**config.mk**
```make
export PLATFORM = asap7
export DESIGN_NAME = mux8_rr_arbiter_flat
export DESIGN_NICKNAME = d
export VERILOG_FILES = /design/src/rtl/mux8_rr_arbiter_pkg.sv /design/src/rtl/mux8_rr_arbiter_if.sv /design/src/rtl/mux8_rr_arbiter_rr_pick8.sv /design/src/rtl/mux8_rr_arbiter.sv /design/src/flat_wrapper.sv
export SDC_FILE = /design/constraint.sdc
export NUM_CORES = 1
export LEC_CHECK = 0
export BUFFER_PORTS_ARGS = -buffer_cell BUFx4_ASAP7_75t_R
export CAP_MARGIN = 20
export CELL_PAD_IN_SITES_DETAIL_PLACEMENT = 0
export CELL_PAD_IN_SITES_GLOBAL_PLACEMENT = 1
export CORE_MARGIN = 1
export CORE_UTILIZATION = 30
export CORNER = BC
export CTS_BUF_LIST = BUFx4_ASAP7_75t_R BUFx8_ASAP7_75t_R
export DETAILED_ROUTE_END_ITERATION = 7
export PLACE_DENSITY = 0.68
export SYNTH_ARGS = -nofsm -noshare
export SYNTH_HDL_FRONTEND = slang
export SYNTH_SLANG_ARGS = --single-unit
```
**constraint.sdc**
```tcl
# times in ps, capacitances in fF
create_clock -name clk -period 620 [get_ports clk]
set_input_delay 62 -clock clk [delete_from_list [all_inputs] [get_ports clk]]
set_output_delay 62 -clock clk [all_outputs]
set_load 2 [all_outputs]
```
**src/rtl/mux8_rr_arbiter_pkg.sv**
```systemverilog
// mux8_arb_pkg: shared sizes, state and select types for the 8-way round-robin arbiter
package mux8_arb_pkg;
    localparam int NREQ = 8;
    localparam int SEL_W = 3;
    typedef enum logic {IDLE, BUSY} arb_state_t;
    typedef logic [SEL_W-1:0] sel_t;
endpackage

```
**src/rtl/mux8_rr_arbiter_if.sv**
```systemverilog
// mux8_rr_arbiter_if: producer-side request/data bundle plus downstream valid/ready channel
// Ports: req/din/out_ready driven by master; out_valid/out_data/sel/gnt/ack driven by slave (arbiter).
interface mux8_rr_arbiter_if
    import mux8_arb_pkg::*;
#(
    parameter int W = 4
);
    logic [NREQ-1:0] req;
    logic [NREQ-1:0][W-1:0] din;
    logic out_ready;
    logic out_valid;
    logic [W-1:0] out_data;
    sel_t sel;
    logic [NREQ-1:0] gnt;
    logic [NREQ-1:0] ack;
    modport master (output req, din, out_ready, input out_valid, out_data, sel, gnt, ack);
    modport slave (input req, din, out_ready, output out_valid, out_data, sel, gnt, ack);
endinterface

```
**src/rtl/mux8_rr_arbiter_rr_pick8.sv**
```systemverilog
// rr_pick8: first set request at or after ptr, searching circularly over 8 requesters
// Ports: req in 8, ptr in 3; any out (some request set), idx out 3 (winner).
module rr_pick8
    import mux8_arb_pkg::*;
(
    input  logic [NREQ-1:0] req,
    input  sel_t            ptr,
    output logic            any,
    output sel_t            idx
);
    logic [NREQ-1:0] rot;
    sel_t off;
    // Rotating req so ptr lands on bit 0 turns the circular search into a lowest-set-bit search.
    always_comb begin
        rot = NREQ'({req, req} >> ptr);
        off = '0;
        for (int i = NREQ - 1; i >= 0; i--) off = rot[i] ? SEL_W'(i) : off;
    end
    assign any = |req;
    assign idx = ptr + off;
endmodule

```
**src/rtl/mux8_rr_arbiter.sv**
```systemverilog
// mux8_rr_arbiter: round-robin, burst-bounded arbiter steering an 8:1 data mux to one valid/ready sink
// Ports: clk, rst (async, active-high); bus (slave): req/din/out_ready in, out_valid/out_data/sel/gnt/ack out.
// Optional MUX8_ARB_STATS_EN: stats_clr in (sync clear), beat_count out (saturating accepted-beat count).
module mux8_rr_arbiter
    import mux8_arb_pkg::*;
#(
    parameter int W = 4,
    parameter int BURST_LEN = 4
) (
    input  logic        clk,
    input  logic        rst,
`ifdef MUX8_ARB_STATS_EN
    input  logic        stats_clr,
    output logic [15:0] beat_count,
`endif
    mux8_rr_arbiter_if.slave bus
);
    localparam int BCW = $clog2(BURST_LEN + 1);
    arb_state_t state;
    sel_t sel, ptr, idx;
    logic [NREQ-1:0] gnt;
    logic [BCW-1:0] beat_cnt;
    logic any, valid, accept;
    rr_pick8 u_pick (.req(bus.req), .ptr(ptr), .any(any), .idx(idx));
    assign valid = (state == BUSY) && bus.req[sel];
    assign accept = valid && bus.out_ready;
    assign bus.out_valid = valid;
    assign bus.sel = sel;
    assign bus.gnt = gnt;
    assign bus.ack = accept ? gnt : '0;
    assign bus.out_data = W'(bus.din[sel]);
    // Every release (burst done or request withdrawn) returns to IDLE, giving one bubble per rotation.
    always_ff @(posedge clk or posedge rst) begin
        if (rst) begin
            state <= IDLE;
            gnt <= '0;
            sel <= '0;
            ptr <= '0;
            beat_cnt <= '0;
        end else if (state == IDLE) begin
            if (any) begin
                sel <= idx;
                gnt <= NREQ'(1) << idx;
                beat_cnt <= '0;
                state <= BUSY;
            end
        end else if (accept) begin
            beat_cnt <= beat_cnt + 1'b1;
            if (beat_cnt == BCW'(BURST_LEN - 1)) begin
                state <= IDLE;
                gnt <= '0;
                ptr <= sel + 1'b1;
            end
        end else if (!bus.req[sel]) begin
            state <= IDLE;
            gnt <= '0;
            ptr <= sel + 1'b1;
        end
    end
`ifdef MUX8_ARB_STATS_EN
    always_ff @(posedge clk or posedge rst) begin
        if (rst) beat_count <= '0;
        else if (stats_clr) beat_count <= '0;
        else if (accept && beat_count != 16'hFFFF) beat_count <= beat_count + 1'b1;
    end
`endif
endmodule

```
**src/flat_wrapper.sv**
```systemverilog
// flat-port wrapper written by rule: the top's interface ports become plain ports
module mux8_rr_arbiter_flat import mux8_arb_pkg::*;
#(
    parameter int W = 4,
    parameter int BURST_LEN = 4
)
  (clk, rst, bus_req, bus_din, bus_out_ready, bus_out_valid, bus_out_data, bus_sel, bus_gnt, bus_ack);
  mux8_rr_arbiter_if #(.W(W)) bus_i ();
  input  logic clk;
  input  logic rst;
  input wire logic [$bits(bus_i.req)-1:0] bus_req;
  input wire logic [$bits(bus_i.din)-1:0] bus_din;
  input wire logic [$bits(bus_i.out_ready)-1:0] bus_out_ready;
  output wire logic [$bits(bus_i.out_valid)-1:0] bus_out_valid;
  output wire logic [$bits(bus_i.out_data)-1:0] bus_out_data;
  output wire logic [$bits(bus_i.sel)-1:0] bus_sel;
  output wire logic [$bits(bus_i.gnt)-1:0] bus_gnt;
  output wire logic [$bits(bus_i.ack)-1:0] bus_ack;
  assign bus_i.req = bus_req;
  assign bus_i.din = bus_din;
  assign bus_i.out_ready = bus_out_ready;
  assign bus_out_valid = bus_i.out_valid;
  assign bus_out_data = bus_i.out_data;
  assign bus_sel = bus_i.sel;
  assign bus_gnt = bus_i.gnt;
  assign bus_ack = bus_i.ack;
  mux8_rr_arbiter #(.W(W), .BURST_LEN(BURST_LEN)) u_core (.clk(clk), .rst(rst), .bus(bus_i));
endmodule
```
==> metrics.cfg, run 1 <==
[logic_synthesis]
ys_types = 34
ys_ff_latch = 18
synth_cells = 262
synth_seq_area_share_pct = 22.2
ys_warn_count = 1
netlist_area_um2 = 30.7
syn_area_per_cell_um2 = 0.117

[final_layout]
fillers = 554
layout.nets = 379
fin_area_um2 = 39.2
final_layout_size_suffix_gt1_share_pct = 46.2
antennaDiodeCount = 0
syn2layout_area_growth_pct = 27.6

[floorplanning]
start_util_pct = 30.6
ios = 67
dieArea_um2 = 147
placement_rows = 37
die_w_um = 12.1
core_area_um2 = 100
fp.dieH_um = 12.1

[status]
status = completed

[sta]
finalHoldViolCount = 0
min_period_ps = 423
maxSlewViolCount = 0
rsz0062_at_grt = false
layout_worst_path_cycle_share_pct = 68.2
relSlewSlack_pct = 38.2
skew_ps = 1.85
tns_ps = 0
worstMarginPinSlew_ps = 198
max_freq_mhz = 2360
finalSetupViolations = 0

[power]
finalPower_uw = 613
vdd_ir_drop_max_mv = 2.55
p_leak_nw = 22.6
powerDensity_nw_per_um2 = 15600

[route]
viasPerCell = 6.14
vias = 2501
drc = 0
drt_iter0_drc = 70
wl_per_cell_um = 1.72
wl_um = 699
ant_nets = 0
firstDrtPassIters = 3

[clocking]
cts_tree = done
clock_latency_ps = 38
post-cts-setup-buffers = 0
cts.sinks = 18
cts_hold_buffers = 0
cts_root_buffer = BUFx4
clock_path_buffers = 2
clk_pin_slew_ps = 14
cts_resized = 0
ctsHtreeMaxLevel = 1
cts_inserted_buffers = 3

[global_routing]
busiest_layer = M2
grt_pass1_vias = 2457
gr-usage-m3_pct = 11.9
use_m2_pct = 12.5
grt_start_max_net_pins = 35
gr-total-overflow = 0
grt_pass1_wl_um = 1150
grt_use_total_pct = 5.80
m4_usage_pct = 2.76

[flow_run]
cap_violations = 0

[worst_setup_path]
worstSetupEndpointType = output pin
worstSetupStartpointType = register
worstPathMaxFanout = 17
cp.arrival_ps = 361
cp.required_ps = 558
critPathKind = reg -> out

[place]
gp_congestion = 0.532
dpl.hpwl_um = 578
port_buffers = 66
place_area_um2 = 38.9

[min_path]
hp-class = reg -> reg

[cells by family after synthesis]
| logic type | after synthesis | synth area share [%] |
|---|---|---|
| AOI/OAI and AO/OA | 94 | 33.8 |
| and+or+nand+nor | 96 | 30.2 |
| xor gates and xnor gates | 7 | 3.90 |
| other | 1 | 0.143 |
| DFF | 18 | 22.2 |
| buffers and inverters | 45 | 9.07 |
| adders and majority gates | 1 | 0.665 |
[synthesized netlist by cell type]
| library cell | number | area share [%] |
|---|---|---|
| AO21x1 | 32 | 9.1 |
| INVx1 | 29 | 4.1 |
| AND2x2 | 27 | 7.7 |
| OA211x2 | 24 | 9.1 |
| NOR2x1 | 19 | 5.4 |
| DFFASRHQNx1 | 18 | 22 |
| OA21x2 | 15 | 5.0 |
| NAND2x1 | 13 | 3.7 |
| BUFx2 | 10 | 2.4 |
| OR3x1 | 10 | 2.9 |
| AO32x1 | 8 | 3.0 |
| NOR3x1 | 7 | 3.7 |
| OR2x2 | 5 | 1.4 |
| XNOR2x1 | 5 | 2.9 |
| AOI22x1 | 4 | 1.9 |
| NAND2x2 | 4 | 1.9 |
| OAI21x1 | 4 | 1.5 |
| AND3x1 | 3 | 0.86 |
| AO211x2 | 3 | 2.3 |
| OR4x1 | 3 | 1.0 |
| AND4x1 | 2 | 0.67 |
| BUFx3 | 2 | 0.57 |
| BUFx6f | 2 | 0.95 |
| OR3x2 | 2 | 0.67 |
| XNOR2x2 | 2 | 1.0 |
| AND4x2 | 1 | 0.38 |
| AO21x2 | 1 | 0.33 |
| AO221x1 | 1 | 0.48 |
| AO22x1 | 1 | 0.43 |
| AOI211x1 | 1 | 0.57 |
| BUFx12f | 1 | 0.86 |
| FAx1 | 1 | 0.67 |
| INVx2 | 1 | 0.19 |
| TIEHIx1 | 1 | 0.14 |
[cell type report]
type,count,area (um^2),area share [%]
Multi-Input combinational cell,198,21.0,53.7
Clock buffer,3,0.306,0.782
Inverter,30,1.33,3.39
Tie cell,18,0.787,2.01
Sequential cell,18,6.82,17.4
Timing Repair Buffer,66,6.74,17.2
Tap cell,74,2.16,5.51
[path summary, 6_finish.rpt]
| path | start | end | slack, ps | cells past startpoint |
|---|---|---|---|---|
| setup / recovery | u_core.bus.sel[0] | bus_ack[1] | 197 | 7 |
| hold / removal | u_core.beat_cnt[2] | u_core.beat_cnt[2] | 52 | 2 |
| setup reg to reg | u_core.ptr[1] | u_core.bus.gnt[2] | 210 | 10 |
| hold reg to reg | u_core.beat_cnt[2] | u_core.beat_cnt[2] | 52 | 2 |
| max in group asynchronous | rst | u_core.ptr[2] | 548 | 2 |
| min in group asynchronous | rst | u_core.beat_cnt[1] | 55 | 2 |
[layout by cell type, fill, tap and decap left out, drive strengths merged]
| cell type | netlist | final |
|---|---|---|
| INV | 30 | 30 |
| AO211 | 3 | 3 |
| AO22 | 1 | 1 |
| OAI21 | 4 | 4 |
| AND4 | 3 | 3 |
| BUF | 15 | 69 |
| AND3 | 3 | 3 |
| OA211 | 24 | 24 |
| XNOR2 | 7 | 7 |
| FA | 1 | 1 |
| NOR3 | 7 | 7 |
| NOR2 | 19 | 19 |
| DFFASRHQN | 18 | 18 |
| AO221 | 1 | 1 |
| OR2 | 5 | 5 |
| OR3 | 12 | 12 |
| TIEHI | 1 | 18 |
| AOI211 | 1 | 1 |
| OA21 | 15 | 15 |
| AO32 | 8 | 8 |
| AO21 | 33 | 33 |
| AND2 | 27 | 27 |
| OR4 | 3 | 3 |
| AOI22 | 4 | 4 |
| NAND2 | 17 | 17 |
[metrics by stage]
step	hold slack (ps)	utilization (%)	setup slack [ps]	std cells
global route	54.1	39.0	179	407
floorplan	49.3	-	309	279
finish	52.0	39.0	197	407
detailed placement	51.6	38.7	214	404
CTS	51.8	39.0	194	407
global placement	50.7	38.7	218	404
[critical path: stages (launching register included)]
cell	delay (ps)
DFFASRHQNx1	79
INVx1	59
OA211x2	51
AO21x1	17
OA21x2	20
OR3x1	54
NOR2x1	14
BUFx4	22
[per-layer routing]
layer | wire length, um | vias to the layer above
M1 | - | 1033
M2 | 284 | 1331
M3 | 329 | 115
M4 | 67 | 22
M5 | 17 | 0
M6 | 0 | 0
M7 | 0 | -
[report_power, final]
part           internal, mW  leakage (nW)  total [mW]  switching [mW]
clock                0.0117         0.228      0.0247          0.0130
sequential           0.0605          1.98       0.109          0.0488
combinational         0.258          20.3       0.479           0.221
total                 0.331          22.6       0.613           0.282
[registers in the layout (all words and copies together), names as in the netlist]
name,cells
u_core.bus.gnt,8
u_core.beat_cnt,3
u_core.bus.sel,3
u_core.ptr,3
u_core.state,1
Note: power is estimated with default switching activity, not from simulation.
==> inputs of run 2 (changes only) <==
--- a/config.mk
+++ b/config.mk
@@ -14,7 +14,7 @@
 export CORNER = BC
 export CTS_BUF_LIST = BUFx4_ASAP7_75t_R BUFx8_ASAP7_75t_R
 export DETAILED_ROUTE_END_ITERATION = 7
-export PLACE_DENSITY = 0.68
+export PLACE_DENSITY = 0.71
 export SYNTH_ARGS = -nofsm -noshare
 export SYNTH_HDL_FRONTEND = slang
 export SYNTH_SLANG_ARGS = --single-unit
==> constraint.sdc (replaced) <==
# times in ps, capacitances in fF
create_clock -name clk -period 380 [get_ports clk]
set_input_delay 38 -clock clk [delete_from_list [all_inputs] [get_ports clk]]
set_output_delay 38 -clock clk [all_outputs]
set_load 2 [all_outputs]
==> run 2 against run 1 <==
Compared with the run above: via count rose by 0.56%; largest cell class unchanged; die area did not move; sequential power up 17%; clock skew rose by 0.54 ps; largest power group unchanged.
==> metrics.cfg, run 2 (same netlist as run 1, synthesis figures left out) <==
[status]
status = completed

[route]
drc = 0  ; unchanged
wl_per_cell_um = 1.71  ; -0.47%
viasPerCell = 6.09  ; -0.90%
drt_iter0_drc = 84  ; +20%
wl_um = 706  ; +1.0%
firstDrtPassIters = 3  ; unchanged
vias = 2515  ; +0.56%
ant_nets = 0  ; unchanged

[clocking]
cts.sinks = 18  ; unchanged
cts_inserted_buffers = 3  ; unchanged
clock_path_buffers = 2  ; unchanged
clock_latency_ps = 38  ; about the same
cts_tree = done
ctsHtreeMaxLevel = 1  ; unchanged
post-cts-setup-buffers = 0  ; unchanged
cts_root_buffer = BUFx4
clk_pin_slew_ps = 16  ; +2 ps
cts_resized = 0  ; unchanged
cts_hold_buffers = 0  ; unchanged

[final_layout]
syn2layout_area_growth_pct = 29.8
top_register = u_core.bus.gnt
mostFrequentLayoutCell = BUFx4
final_cell_mix = BUFx4, AO21x1, INVx1
final_core_util_pct = 39.7  ; +0.67 points
antennaDiodeCount = 0  ; unchanged
largest_reg_flops = 8  ; unchanged
layout.nets = 384  ; +1.3%
finalNonFillerCells = 413  ; +1.5%
final_layout_size_suffix_gt1_share_pct = 47.2  ; +0.95 points

[worst_setup_path]
rr_worst_depth = 11  ; +1
worstSetupPathDepth = 11  ; +4
timing.rr.end = u_core.bus.gnt[6]
worstSetupStartpointType = register
critical_path_buf_inv_count = 2  ; unchanged
crit_start = u_core.ptr[1]
reg2reg_slack_ps = 30  ; -179 ps
cp.required_ps = 404  ; -154 ps
cp_slowest_stage_delay_ps = 66  ; -13 ps
cp_top_family = compound AO/OA/AOI/OAI gates
cp.arrival_ps = 374  ; +13 ps
worstPathMaxFanout = 31  ; +14
critPathKind = reg -> reg
crit_end = u_core.bus.gnt[6]
rr_startpoint = u_core.ptr[1]
worstSetupEndpointType = register
crit_chain = BUFx6f > NAND2x1 > OA211x2 > OR3x2 > AND4x1 > AO211x2 > AO21x2 > NOR2x1 > FAx1 > INVx1 > AO32x1
critPathSlowestCell = FAx1

[floorplanning]
core_area_um2 = 100  ; unchanged
ios = 67  ; unchanged
die_w_um = 12.1  ; unchanged
fp.dieH_um = 12.1  ; unchanged
placement_rows = 37  ; unchanged
start_util_pct = 30.6  ; unchanged
dieArea_um2 = 147  ; unchanged

[sta]
tns_ps = 0  ; unchanged
rsz0062_at_grt = false
relSlewSlack_pct = 64.3  ; +26 points
finalSetupViolations = 0  ; unchanged
skew_ps = 2.39  ; +0.541 ps
worstMarginPinSlew_ps = 114  ; -83.6 ps
min_period_ps = 350
layout_worst_path_cycle_share_pct = 92.0
maxSlewViolCount = 0  ; unchanged
max_freq_mhz = 2860
finalHoldViolCount = 0  ; unchanged

[place]
dpl.hpwl_um = 591  ; +2.2%
dpl.cell_count = 409  ; +1.2%
port_buffers = 66  ; unchanged
gp_congestion = 0.539  ; +1.4%

[flow_run]
cap_violations = 0  ; unchanged

[global_routing]
grt_pass1_wl_um = 1180  ; +2.6%
grt_pass1_vias = 2519  ; +2.5%
gr-total-overflow = 0  ; unchanged
grt_start_max_net_pins = 32  ; -8.6%
grt_use_total_pct = 5.89  ; +0.094 points

[power]
vdd_ir_drop_max_mv = 5.26  ; +110%
finalPower_mw = 1.02  ; +67%
powerDensity_nw_per_um2 = 25600  ; +64%
p_leak_nw = 23.1  ; +2.5%

[min_path]
hp-class = in -> async

run 2: worst min path at each step:
stage	slack, ps	to
2_1_floorplan	48	u_core.beat_cnt[0]
3_3_place_gp	51	u_core.beat_cnt[2]
3_5_place_dp	52	u_core.beat_cnt[2]
4_1_cts	33	u_core.bus.sel[0]
5_1_grt	34	u_core.bus.sel[0]
6_report	31	u_core.bus.gnt[5]
run 2: through the flow:
| stage | cell area (um^2) | hold WS, ps | setup WS, ps |
|---|---|---|---|
| 2_1_floorplan | 31.4 | 48.0 | 68.9 |
| 3_3_place_gp | 39.4 | 51.2 | 42.4 |
| 3_5_place_dp | 39.4 | 51.8 | 37.8 |
| 4_1_cts | 39.8 | 32.7 | 35.1 |
| 5_1_grt | 39.8 | 34.3 | 21.3 |
| 6_report | 39.8 | 31.1 | 30.5 |
run 2: worst register-to-register path, stage by stage (launching register included):
cell and delay [ps]:
DFFASRHQNx1 56, BUFx6f 29, NAND2x1 23, OA211x2 25, OR3x2 18, AND4x1 24, AO211x2 21, AO21x2 21
NOR2x1 12, FAx1 66, INVx1 20, AO32x1 21
run 2: metal layers:
layer / wire length, um / GRT usage [%] / up-vias
M1: - / - / 1043
M2: 273 / 13.0 / 1335
M3: 342 / 11.8 / 119
M4: 73 / 2.59 / 18
M5: 17 / 1.34 / 0
M6: 0 / 0 / 0
M7: 0 / 0 / -
run 2: area by class of cell:
type / instances / area (um^2)
clock buffer: 4 / 0.481
fill: 562 / 60.5
inverter: 30 / 1.33
multi-input combinational: 198 / 21.0
sequential: 18 / 6.82
tap: 74 / 2.16
tie: 18 / 0.787
timing repair buffer: 71 / 7.23
run 2: report_power, final:
part           switching, mW  internal [mW]  total (mW)
sequential            0.0296         0.0985       0.128
clock                 0.0225         0.0307      0.0532
combinational          0.415          0.426       0.840
total                  0.467          0.555        1.02
==> inputs of run 3 (changes only) <==
--- a/config.mk
+++ b/config.mk
@@ -15,6 +15,7 @@
 export CTS_BUF_LIST = BUFx4_ASAP7_75t_R BUFx8_ASAP7_75t_R
 export DETAILED_ROUTE_END_ITERATION = 7
 export PLACE_DENSITY = 0.71
+export REMOVE_ABC_BUFFERS = 1
 export SYNTH_ARGS = -nofsm -noshare
 export SYNTH_HDL_FRONTEND = slang
 export SYNTH_SLANG_ARGS = --single-unit
==> run 3 against run 2 <==
Compared with the run above: final cell count is the same; non-clock buffer count is the same; largest power group unchanged; clock skew shrank 0.28 ps; register-to-register slack gained 15 ps; clock-buffer cell count is the same; routed wire length shrank 3.1%; clock power shrank 0.9%; worst hold slack lost 2.6 ps.
==> metrics.cfg, run 3 (same netlist as run 1, synthesis figures left out) <==
[route]
wl_um = 684  ; -3.1%
viasPerCell = 6.16  ; +1.2%
firstDrtPassIters = 3  ; unchanged
vias = 2546  ; +1.2%
drc = 0  ; unchanged
wl_per_cell_um = 1.66  ; -3.1%
ant_nets = 0  ; unchanged
drt_iter0_drc = 78  ; -7.1%

[global_routing]
grt_use_total_pct = 5.72  ; -0.17 points
gr-total-overflow = 0  ; unchanged
grt_pass1_wl_um = 1130  ; -3.8%
grt_start_max_net_pins = 35  ; +9.4%
grt_pass1_vias = 2477  ; -1.7%

[floorplanning]
dieArea_um2 = 147  ; unchanged
ios = 67  ; unchanged
start_util_pct = 30.6  ; unchanged
die_w_um = 12.1  ; unchanged
fp.dieH_um = 12.1  ; unchanged
core_area_um2 = 100  ; unchanged
placement_rows = 37  ; unchanged

[status]
status = completed

[place]
dpl.cell_count = 409  ; unchanged
dp_slack_ps = 53.4  ; +15.6 ps
gp_congestion = 0.532  ; -1.3%
port_buffers = 66  ; unchanged
place_area_um2 = 39.4  ; unchanged
dpl.hpwl_um = 572  ; -3.1%

[clocking]
post-cts-setup-buffers = 0  ; unchanged
cts_root_buffer = BUFx4
cts_tree = done
clock_path_buffers = 2  ; unchanged
ctsHtreeMaxLevel = 1  ; unchanged
cts_resized = 0  ; unchanged
cts.sinks = 18  ; unchanged
cts_inserted_buffers = 3  ; unchanged
clk_pin_slew_ps = 16  ; about the same
cts_hold_buffers = 0  ; unchanged
clock_latency_ps = 38  ; about the same

[final_layout]
final_layout_size_suffix_gt1_share_pct = 47.2  ; unchanged
syn2layout_area_growth_pct = 29.8  ; unchanged
final_cell_mix = BUFx4, AO21x1, INVx1
mostFrequentLayoutCell = BUFx4
top_register = u_core.bus.gnt
antennaDiodeCount = 0  ; unchanged
fillers = 541  ; -3.7%
finalNonFillerCells = 413  ; unchanged
layout.nets = 384  ; unchanged
largest_reg_flops = 8  ; unchanged
fin_area_um2 = 39.8  ; unchanged

[power]
comb_power_share_pct = 82.1  ; -0.2 points
finalPower_mw = 1.02  ; -0.57%
switching_share_pct = 45.3  ; -0.36 points
p_int_uw = 556  ; about the same
vdd_ir_drop_max_mv = 6.40  ; +22%
clkPwrFrac_pct = 5.2  ; about the same
p_leak_nw = 23.1  ; unchanged
powerDensity_nw_per_um2 = 25500  ; -0.57%
pwr-share-seq_pct = 12.7  ; +0.2 points
power_switching_uw = 460  ; -1.4%

[worst_setup_path]
worstSetupStartpointType = register
worstPathMaxFanout = 17  ; -45%
critPathKind = reg -> out
cp.arrival_ps = 303  ; -71 ps
worstSetupEndpointType = output pin
cp.required_ps = 342  ; -62 ps

[sta]
skew_ps = 2.11  ; -0.281 ps
max_freq_mhz = 2930  ; +2.4%
worstMarginPinSlew_ps = 112  ; -2.05 ps
finalSetupViolations = 0  ; unchanged
relSlewSlack_pct = 64.9  ; +0.64 points
maxSlewViolCount = 0  ; unchanged
min_period_ps = 341  ; -8.17 ps
whs_ps = 28.5  ; -2.62 ps
finalHoldViolCount = 0  ; unchanged
layout_worst_path_cycle_share_pct = 89.8  ; -2.1 points
worst_slack_ps = 38.7  ; +8.17 ps
rsz0062_at_grt = false

[min_path]
hp-class = in -> async

[flow_run]
cap_violations = 0  ; unchanged

## run 3: per-layer routing
| layer | up-vias | global-route usage, % | wire length [um] |
|---|---|---|---|
| M1 | 1045 | - | - |
| M2 | 1348 | 13.3 | 289 |
| M3 | 114 | 11.1 | 311 |
| M4 | 39 | 1.68 | 47 |
| M5 | 0 | 1.79 | 36 |
| M6 | 0 | 0 | 0 |
| M7 | - | 0 | 0 |
## run 3: worst max-delay path, cell delays in order (launching register included)
cell         delay, ps
DFFASRHQNx1         44
INVx1               36
OA211x2             48
AO21x1              17
OA21x2              21
OR3x1               55
NOR2x1              15
BUFx4               22
## run 3: power by group through the flow
stage	registers [mW]	logic (mW)	clock network, mW
6_report	0.129	0.834	0.0527
5_1_grt	0.132	0.874	0.0556
4_1_cts	0.130	0.840	0.0540
3_5_place_dp	0.131	0.840	0
3_3_place_gp	0.131	0.838	0
2_1_floorplan	0.169	0.653	0
## run 3: worst paths after layout
path | from | to | slack (ps) | cells after the start
worst max-delay path | u_core.bus.sel[0] | bus_ack[3] | 39 | 7
worst min-delay path | rst | u_core.beat_cnt[0] | 28 | 2
worst max register to register | u_core.ptr[1] | u_core.bus.gnt[5] | 46 | 12
worst min register to register | u_core.beat_cnt[2] | u_core.beat_cnt[2] | 51 | 2
max in group asynchronous | rst | u_core.bus.gnt[0] | 332 | 2
min in group clk | bus_out_ready | u_core.state | 40 | 4
## run 3: area by class of cell
| type | instances | area [um^2] | share of cell area (%) |
|---|---|---|---|
| Clock buffer | 4 | 0.481 | 1.21 |
| Timing Repair Buffer | 71 | 7.23 | 18.1 |
| Sequential cell | 18 | 6.82 | 17.1 |
| Tap cell | 74 | 2.16 | 5.42 |
| Inverter | 30 | 1.33 | 3.33 |
| Multi-Input combinational cell | 198 | 21.0 | 52.8 |
| Tie cell | 18 | 0.787 | 1.98 |
## run 3: stage by stage
step / util (%) / setup TNS, ps
after floorplan: - / -1.19
after global placement: 39.2 / 0
after detailed placement: 39.2 / 0
after CTS: 39.7 / 0
after global routing: 39.7 / 0
final: 39.7 / 0
